### config.mk
export PLATFORM = asap7
export DESIGN_NAME = complex_butterfly_iter_hs_flat
export DESIGN_NICKNAME = d
export VERILOG_FILES = /design/src/rtl/complex_butterfly_iter_hs_if.sv /design/src/rtl/complex_butterfly_iter_hs.sv /design/src/flat_wrapper.sv
export SDC_FILE = /design/constraint.sdc
export NUM_CORES = 2
export LEC_CHECK = 0
export ABC_AREA = 1
export BUFFER_PORTS_ARGS = -buffer_cell BUFx2_ASAP7_75t_R
export CORE_MARGIN = 3
export CORE_UTILIZATION = 50
export CORNER = BC
export CTS_BUF_LIST = BUFx8_ASAP7_75t_R
export CTS_CLUSTER_DIAMETER = 10
export DETAILED_ROUTE_END_ITERATION = 7
export PLACE_DENSITY = 0.73
export SLEW_MARGIN = 40
export SYNTH_ARGS = -nofsm -noshare
export SYNTH_HDL_FRONTEND = slang
export SYNTH_SLANG_ARGS = --single-unit
### constraint.sdc
# times in ps, capacitances in fF
create_clock -name clk -period 920 [get_ports clk]
set_input_delay 230 -clock clk [delete_from_list [all_inputs] [get_ports clk]]
set_output_delay 230 -clock clk [all_outputs]
set_load 5 [all_outputs]
### src/rtl/complex_butterfly_iter_hs_if.sv
// Handshake and data bundle for complex_butterfly_iter_hs.
// The master side drives the operands and out_ready; the slave (the butterfly) returns the results.
interface complex_butterfly_iter_hs_if #(
    parameter int unsigned DWL = 16,
    parameter int unsigned TWL = 16
);
    logic                  in_valid;
    logic                  in_ready;
    logic signed [DWL-1:0] a_re;
    logic signed [DWL-1:0] a_im;
    logic signed [DWL-1:0] b_re;
    logic signed [DWL-1:0] b_im;
    logic signed [TWL-1:0] w_re;
    logic signed [TWL-1:0] w_im;
    logic                  scale_in;
    logic                  inv_in;
    logic                  out_valid;
    logic                  out_ready;
    logic signed [DWL-1:0] y1_re;
    logic signed [DWL-1:0] y1_im;
    logic signed [DWL-1:0] y2_re;
    logic signed [DWL-1:0] y2_im;
    logic                  ovf_clr;
    logic                  ovf;

    modport master (
        output in_valid, a_re, a_im, b_re, b_im, w_re, w_im, scale_in, inv_in,
        output out_ready, ovf_clr,
        input  in_ready, out_valid, y1_re, y1_im, y2_re, y2_im, ovf
    );

    modport slave (
        input  in_valid, a_re, a_im, b_re, b_im, w_re, w_im, scale_in, inv_in,
        input  out_ready, ovf_clr,
        output in_ready, out_valid, y1_re, y1_im, y2_re, y2_im, ovf
    );
endinterface

### src/rtl/complex_butterfly_iter_hs.sv
// Radix-2 complex butterfly, one shared multiplier over four cycles, valid/ready handshake.
// Define BFLY_OVF_FLAG_EN to build the sticky saturation flag; otherwise ovf is tied to 0.
module complex_butterfly_iter_hs #(
    parameter int unsigned DWL = 16,
    parameter int unsigned TWL = 16
) (
    input logic                         clk,
    input logic                         rst,
    complex_butterfly_iter_hs_if.slave  bus
);
    localparam int unsigned PW = DWL + TWL;
    localparam int unsigned AW = DWL + TWL + 1;
    localparam int unsigned SW = DWL + TWL + 2;

    localparam logic [SW-1:0]        One    = {{(SW-1){1'b0}}, 1'b1};
    localparam logic signed [SW-1:0] Rnd0   = One << (TWL - 2);
    localparam logic signed [SW-1:0] Rnd1   = One << (TWL - 1);
    localparam logic signed [SW-1:0] SatMax = {{(SW-DWL+1){1'b0}}, {(DWL-1){1'b1}}};
    localparam logic signed [SW-1:0] SatMin = {{(SW-DWL+1){1'b1}}, {(DWL-1){1'b0}}};

    typedef enum logic [2:0] {StIdle, StMul0, StMul1, StMul2, StMul3, StAdd, StOut} state_e;

    state_e                state_q;
    logic signed [DWL-1:0] ar_q, ai_q, br_q, bi_q;
    logic signed [TWL-1:0] wr_q, wi_q;
    logic                  scale_q, inv_q;
    logic signed [AW-1:0]  acc_re_q, acc_im_q;
    logic signed [DWL-1:0] y1_re_q, y1_im_q, y2_re_q, y2_im_q;
    logic                  out_valid_q;

    logic                  in_ready;
    logic                  accept;
    logic signed [DWL-1:0] mul_a;
    logic signed [TWL-1:0] mul_b;
    logic                  sel_im;
    logic                  neg;
    logic signed [PW-1:0]  prod;
    logic signed [AW-1:0]  prod_ext;
    logic signed [AW-1:0]  term;
    logic signed [SW-1:0]  br_al, bi_al, acc_re_ext, acc_im_ext;
    logic signed [SW-1:0]  s1_re, s1_im, s2_re, s2_im;

    function automatic logic signed [SW-1:0] round_shift(input logic signed [SW-1:0] s,
                                                         input logic sc);
        if (sc) return (s + Rnd1) >>> TWL;
        else    return (s + Rnd0) >>> (TWL - 1);
    endfunction

    function automatic logic signed [DWL-1:0] round_sat(input logic signed [SW-1:0] s,
                                                        input logic sc);
        logic signed [SW-1:0] q;
        q = round_shift(s, sc);
        if (q > SatMax)      return SatMax[DWL-1:0];
        else if (q < SatMin) return SatMin[DWL-1:0];
        else                 return q[DWL-1:0];
    endfunction

    assign in_ready = (state_q == StIdle) || ((state_q == StOut) && bus.out_ready);
    assign accept   = bus.in_valid && in_ready;

    // Product schedule: ar*wr, ai*wi, ar*wi, ai*wr; inv flips the sign of the wi terms.
    always_comb begin
        mul_a  = ar_q;
        mul_b  = wr_q;
        sel_im = 1'b0;
        neg    = 1'b0;
        case (state_q)
            StMul1: begin mul_a = ai_q; mul_b = wi_q; neg = !inv_q; end
            StMul2: begin mul_a = ar_q; mul_b = wi_q; neg = inv_q; sel_im = 1'b1; end
            StMul3: begin mul_a = ai_q; mul_b = wr_q; sel_im = 1'b1; end
            default: ;
        endcase
    end

    assign prod     = PW'(mul_a) * PW'(mul_b);
    assign prod_ext = AW'(prod);
    assign term     = neg ? -prod_ext : prod_ext;

    assign br_al      = SW'(br_q) <<< (TWL - 1);
    assign bi_al      = SW'(bi_q) <<< (TWL - 1);
    assign acc_re_ext = SW'(acc_re_q);
    assign acc_im_ext = SW'(acc_im_q);
    assign s1_re      = br_al + acc_re_ext;
    assign s1_im      = bi_al + acc_im_ext;
    assign s2_re      = br_al - acc_re_ext;
    assign s2_im      = bi_al - acc_im_ext;

    always_ff @(posedge clk) begin
        if (rst) begin
            state_q     <= StIdle;
            ar_q        <= '0;
            ai_q        <= '0;
            br_q        <= '0;
            bi_q        <= '0;
            wr_q        <= '0;
            wi_q        <= '0;
            scale_q     <= 1'b0;
            inv_q       <= 1'b0;
            acc_re_q    <= '0;
            acc_im_q    <= '0;
            y1_re_q     <= '0;
            y1_im_q     <= '0;
            y2_re_q     <= '0;
            y2_im_q     <= '0;
            out_valid_q <= 1'b0;
        end else begin
            case (state_q)
                StIdle, StOut: begin
                    if ((state_q == StOut) && bus.out_ready) begin
                        out_valid_q <= 1'b0;
                        state_q     <= StIdle;
                    end
                    if (accept) begin
                        ar_q     <= bus.a_re;
                        ai_q     <= bus.a_im;
                        br_q     <= bus.b_re;
                        bi_q     <= bus.b_im;
                        wr_q     <= bus.w_re;
                        wi_q     <= bus.w_im;
                        scale_q  <= bus.scale_in;
                        inv_q    <= bus.inv_in;
                        acc_re_q <= '0;
                        acc_im_q <= '0;
                        state_q  <= StMul0;
                    end
                end
                StMul0, StMul1, StMul2, StMul3: begin
                    if (sel_im) acc_im_q <= acc_im_q + term;
                    else        acc_re_q <= acc_re_q + term;
                    state_q <= (state_q == StMul3) ? StAdd : state_e'(state_q + 3'd1);
                end
                StAdd: begin
                    y1_re_q     <= round_sat(s1_re, scale_q);
                    y1_im_q     <= round_sat(s1_im, scale_q);
                    y2_re_q     <= round_sat(s2_re, scale_q);
                    y2_im_q     <= round_sat(s2_im, scale_q);
                    out_valid_q <= 1'b1;
                    state_q     <= StOut;
                end
                default: state_q <= StIdle;
            endcase
        end
    end

`ifdef BFLY_OVF_FLAG_EN
    function automatic logic is_sat(input logic signed [SW-1:0] s, input logic sc);
        logic signed [SW-1:0] q;
        q = round_shift(s, sc);
        return (q > SatMax) || (q < SatMin);
    endfunction

    logic ovf_q;
    logic any_sat;

    assign any_sat = is_sat(s1_re, scale_q) || is_sat(s1_im, scale_q) ||
                     is_sat(s2_re, scale_q) || is_sat(s2_im, scale_q);

    // Set has priority over clear.
    always_ff @(posedge clk) begin
        if (rst)                               ovf_q <= 1'b0;
        else if ((state_q == StAdd) && any_sat) ovf_q <= 1'b1;
        else if (bus.ovf_clr)                  ovf_q <= 1'b0;
    end

    assign bus.ovf = ovf_q;
`else
    assign bus.ovf = 1'b0;
`endif

    assign bus.in_ready  = in_ready;
    assign bus.out_valid = out_valid_q;
    assign bus.y1_re     = y1_re_q;
    assign bus.y1_im     = y1_im_q;
    assign bus.y2_re     = y2_re_q;
    assign bus.y2_im     = y2_im_q;
endmodule

### src/flat_wrapper.sv
// flat-port wrapper written by rule: the top's interface ports become plain ports
module complex_butterfly_iter_hs_flat 
#(
    parameter int unsigned DWL = 16,
    parameter int unsigned TWL = 16
)
  (clk, rst, bus_in_valid, bus_a_re, bus_a_im, bus_b_re, bus_b_im, bus_w_re, bus_w_im, bus_scale_in, bus_inv_in, bus_out_ready, bus_ovf_clr, bus_in_ready, bus_out_valid, bus_y1_re, bus_y1_im, bus_y2_re, bus_y2_im, bus_ovf);
  complex_butterfly_iter_hs_if #(.DWL(DWL), .TWL(TWL)) bus_i ();
  input logic clk;
  input logic rst;
  input wire logic [$bits(bus_i.in_valid)-1:0] bus_in_valid;
  input wire logic [$bits(bus_i.a_re)-1:0] bus_a_re;
  input wire logic [$bits(bus_i.a_im)-1:0] bus_a_im;
  input wire logic [$bits(bus_i.b_re)-1:0] bus_b_re;
  input wire logic [$bits(bus_i.b_im)-1:0] bus_b_im;
  input wire logic [$bits(bus_i.w_re)-1:0] bus_w_re;
  input wire logic [$bits(bus_i.w_im)-1:0] bus_w_im;
  input wire logic [$bits(bus_i.scale_in)-1:0] bus_scale_in;
  input wire logic [$bits(bus_i.inv_in)-1:0] bus_inv_in;
  input wire logic [$bits(bus_i.out_ready)-1:0] bus_out_ready;
  input wire logic [$bits(bus_i.ovf_clr)-1:0] bus_ovf_clr;
  output wire logic [$bits(bus_i.in_ready)-1:0] bus_in_ready;
  output wire logic [$bits(bus_i.out_valid)-1:0] bus_out_valid;
  output wire logic [$bits(bus_i.y1_re)-1:0] bus_y1_re;
  output wire logic [$bits(bus_i.y1_im)-1:0] bus_y1_im;
  output wire logic [$bits(bus_i.y2_re)-1:0] bus_y2_re;
  output wire logic [$bits(bus_i.y2_im)-1:0] bus_y2_im;
  output wire logic [$bits(bus_i.ovf)-1:0] bus_ovf;
  assign bus_i.in_valid = bus_in_valid;
  assign bus_i.a_re = bus_a_re;
  assign bus_i.a_im = bus_a_im;
  assign bus_i.b_re = bus_b_re;
  assign bus_i.b_im = bus_b_im;
  assign bus_i.w_re = bus_w_re;
  assign bus_i.w_im = bus_w_im;
  assign bus_i.scale_in = bus_scale_in;
  assign bus_i.inv_in = bus_inv_in;
  assign bus_i.out_ready = bus_out_ready;
  assign bus_i.ovf_clr = bus_ovf_clr;
  assign bus_in_ready = bus_i.in_ready;
  assign bus_out_valid = bus_i.out_valid;
  assign bus_y1_re = bus_i.y1_re;
  assign bus_y1_im = bus_i.y1_im;
  assign bus_y2_re = bus_i.y2_re;
  assign bus_y2_im = bus_i.y2_im;
  assign bus_ovf = bus_i.ovf;
  complex_butterfly_iter_hs #(.DWL(DWL), .TWL(TWL)) u_core (.clk(clk), .rst(rst), .bus(bus_i));
endmodule
==> results.py <==
metrics = {
    "status": {
        "status": "finished clean",
    },
    "hold_path": {
        "hold_start": "u_core.bus.y1_im[14]",
        "min_path_cells": 1,
        "hp-class": "reg2reg",
        "holdPathEnd": "u_core.bus.y1_im[14]",
    },
    "worst_setup_path": {
        "cp.required_ps": 975,
        "start_kind": "register",
        "critPathMaxStageDelay_ps": 52,
        "path_delay_family": "simple AND/OR/NAND/NOR gates",
        "crit_type": "reg2reg",
        "cp_max_fo": 7,
        "reg2regPathDepth": 46,
        "rr_endpoint": "u_core.acc_im_q[31]",
        "worst_path_max_delay_cell": "DFFHQNx2",
        "cp_common_cell": "NOR2x1",
        "r2r_start": "u_core.state_q[1]",
        "critPathCaptureType": "register",
        "reg2reg_slack_ps": 24,
        "crit_buf_inv": 11,
        "arrival_ps": 951,
    },
    "global_route": {
        "grt_first_pass_wirelength_um": 16300,
        "grtUsageTotal_pct": 9.17,
        "grt.overflow.total": 0,
        "grt_pass1_vias": 31400,
        "use_m3_pct": 19.7,
        "gr-max-usage-layer": "M2",
        "grtUsagem2_pct": 20.9,
        "grt_max_degree": 74,
        "grt_use_m4_pct": 2.06,
    },
    "timing": {
        "fin_crit_sh_pct": 97.4,
        "relSlewSlack_pct": 41.3,
        "setup_tns_ps": 0,
        "finalSetupViolations": 0,
        "fmax_ghz": 1.12,
        "skew_ps": 6.31,
        "drv_slew": 0,
        "holdWs_ps": 42.8,
        "hold_viol": 0,
        "min_period_ps": 896,
        "tightest_slew_ps": 188,
    },
    "layout": {
        "utilization_pct": 55.0,
        "drive_gt1_share_pct": 29.4,
        "area_growth_pct": 9.06,
        "n_antenna_cell": 0,
        "design_area_um2": 507,
        "fin_nets": 4923,
    },
    "clocking": {
        "cts_hold_buf": 0,
        "clk_pin_slew_worst_paths_ps": 12,
        "clk_path_buf_depth": 3,
        "clock_sinks": 232,
        "htreeDepth": 1,
        "cts_tree": "done",
        "cts_root_buffer": "BUFx8",
        "cts_buffers": 31,
        "clk_latency_ps": 72,
    },
    "die": {
        "core_area_um2": 921,
        "rows": 112,
        "die_w_um": 36.5,
        "start_util_pct": 50.4,
        "io_pins": 170,
        "die_h_um": 36.5,
        "die_area_um2": 1330,
    },
    "synth": {
        "syn-num-nets": 4656,
        "yosysSeqAreaShare_pct": 14.6,
        "syn_avg_cell_area_um2": 0.108,
        "ys.flop_type": "DFFHQNx1",
        "synthArstFlopShare_pct": 0,
        "synthesis.area_um2": 465,
        "syn_inst": 4286,
        "yosysWarningCount": 1,
        "synth_area_leaders": "DFFHQNx1 15%, FAx1 12%, NAND2x1 9.0%, NOR2x1 8.4%, INVx1 8.0%",
        "synth.distinct_cells": 45,
        "yosysTopAreaCell": "DFFHQNx1",
        "ys_ff_latch": 232,
        "synth_top_area_share_pct": 14.6,
    },
    "detailed_routing": {
        "drtIter0Drc": 712,
        "m2Wirelength_um": 3750,
        "ant_nets": 0,
        "drc": 0,
        "wl_m3_um": 5360,
        "avgRoutedWirePerCell_um": 2.16,
        "route.m4.wl_um": 1110,
        "drt_pass1_iterations": 6,
        "wl_um": 10500,
        "vias": 34700,
        "avgViaCountPerCell": 7.14,
    },
    "placed_design": {
        "io_buffers": 167,
        "place_congestion": 0.642,
        "dp_hpwl_um": 8810,
        "placed_cell_area_um2": 484,
    },
    "run": {
        "maxCapViolations": 0,
    },
}
==> per-layer routing <==
layer	vias to the layer above	share of wire, %
M7	-	0
M4	215	11
M5	4	2.7
M2	19100	36
M1	13400	-
M3	1867	51
M6	2	0.0095
==> state kept, by name (all words and copies together) (netlist names) <==
| register | flops |
|---|---|
| u_core.acc_im_q | 33 |
| u_core.bus.y2_re | 16 |
| u_core.ar_q | 16 |
| u_core.bus.y1_re | 16 |
| u_core.wr_q | 16 |
| u_core.inv_q | 1 |
| u_core.state_q | 3 |
| u_core.wi_q | 16 |
| u_core.acc_re_q | 33 |
| u_core.bi_q | 16 |
| u_core.scale_q | 1 |
| u_core.bus.y2_im | 16 |
| u_core.ai_q | 16 |
| u_core.bus.out_valid | 1 |
| u_core.br_q | 16 |
| u_core.bus.y1_im | 16 |
==> final cells by class <==
cell class | instances | area (µm²)
Fill cell | 4934 | 414
Multi-Input combinational cell | 3033 | 349
Sequential cell | 232 | 67.7
Inverter | 862 | 38.4
Timing Repair Buffer | 392 | 35.1
Tap cell | 281 | 8.19
Clock buffer | 41 | 7.17
Clock inverter | 14 | 1.14
Tie cell | 1 | 0.0437
==> how the worst max path moves through the flow <==
stage                       from             endpoint  slack, ps  cells past startpoint
3_5_place_dp   u_core.state_q[0]  u_core.acc_im_q[30]        -48                     39
5_1_grt        u_core.state_q[1]  u_core.acc_im_q[32]         -6                     46
4_1_cts        u_core.state_q[0]  u_core.acc_im_q[32]        0.5                     41
2_1_floorplan  u_core.state_q[1]  u_core.acc_im_q[32]       0.09                     43
6_report       u_core.state_q[1]  u_core.acc_im_q[31]         24                     46
3_3_place_gp   u_core.state_q[0]  u_core.acc_im_q[30]        -34                     39
==> synth_stat cells (5+ instances only) <==
| cell | instances |
|---|---|
| OA21x2 | 210 |
| MAJx2 | 26 |
| AO22x1 | 6 |
| AND2x2 | 233 |
| OR4x1 | 7 |
| OAI22x1 | 6 |
| AOI221x1 | 18 |
| AND3x1 | 107 |
| NAND2x2 | 7 |
| AO32x1 | 48 |
| OA211x2 | 55 |
| NAND3x1 | 44 |
| INVx1 | 853 |
| OR3x1 | 5 |
| FAx1 | 267 |
| INVx2 | 8 |
| NOR2x2 | 10 |
| AO21x1 | 271 |
| DFFHQNx1 | 232 |
| NOR2x1 | 444 |
| XNOR2x2 | 31 |
| AOI22x1 | 9 |
| AND5x1 | 6 |
| XOR2x2 | 226 |
| OAI21x1 | 179 |
| NOR3x1 | 17 |
| OR2x2 | 18 |
| AOI21x1 | 266 |
| AOI211x1 | 5 |
| NAND2x1 | 477 |
| OA22x2 | 6 |
| BUFx2 | 151 |
| AO221x1 | 9 |
| AND4x1 | 12 |
==> placed cells by master, fill, tap and decap left out, drive strengths merged, types with 55 or more instances in the layout <==
cell type	synthesis	final
INV	862	876
NAND2	484	484
NOR2	454	454
BUF	158	433
AO21	271	271
FA	267	267
AOI21	266	266
AND2	234	234
DFFHQN	232	232
XOR2	226	226
OA21	210	210
OAI21	179	179
AND3	107	107
OA211	55	55
==> kinds of logic (layout without fill, tap and decap cells) <==
group,count (synthesis),after routing,share of synthesized area [%]
other cells,1,1,0.00942
compound gates,1089,1089,25.6
simple gates,1394,1394,27.8
flops,232,232,14.6
fa+ha+maj,293,293,12.5
xor+xnor,257,257,8.87
buf+inv,1020,1309,10.7
==> per-stage QoR <==
stage | cells | worst slack [ps]
finish | 4856 | 23.8
global route | 4856 | -6.02
CTS | 4757 | 0.480
detailed placement | 4679 | -47.8
global placement | 4671 | -33.9
floorplan | 4286 | 0.0934
==> what timing repair did <==
action / in CTS / in global routing
setup buffers: 23 / 95
pin swaps: 27 / 151
setup endpoints to repair: 24 / 24
gates resized for setup: 11 / 68
cloned: 0 / 2
Power is not shown: default switching activity piles up to over one toggle a cycle in this logic, so the estimate is an artifact.
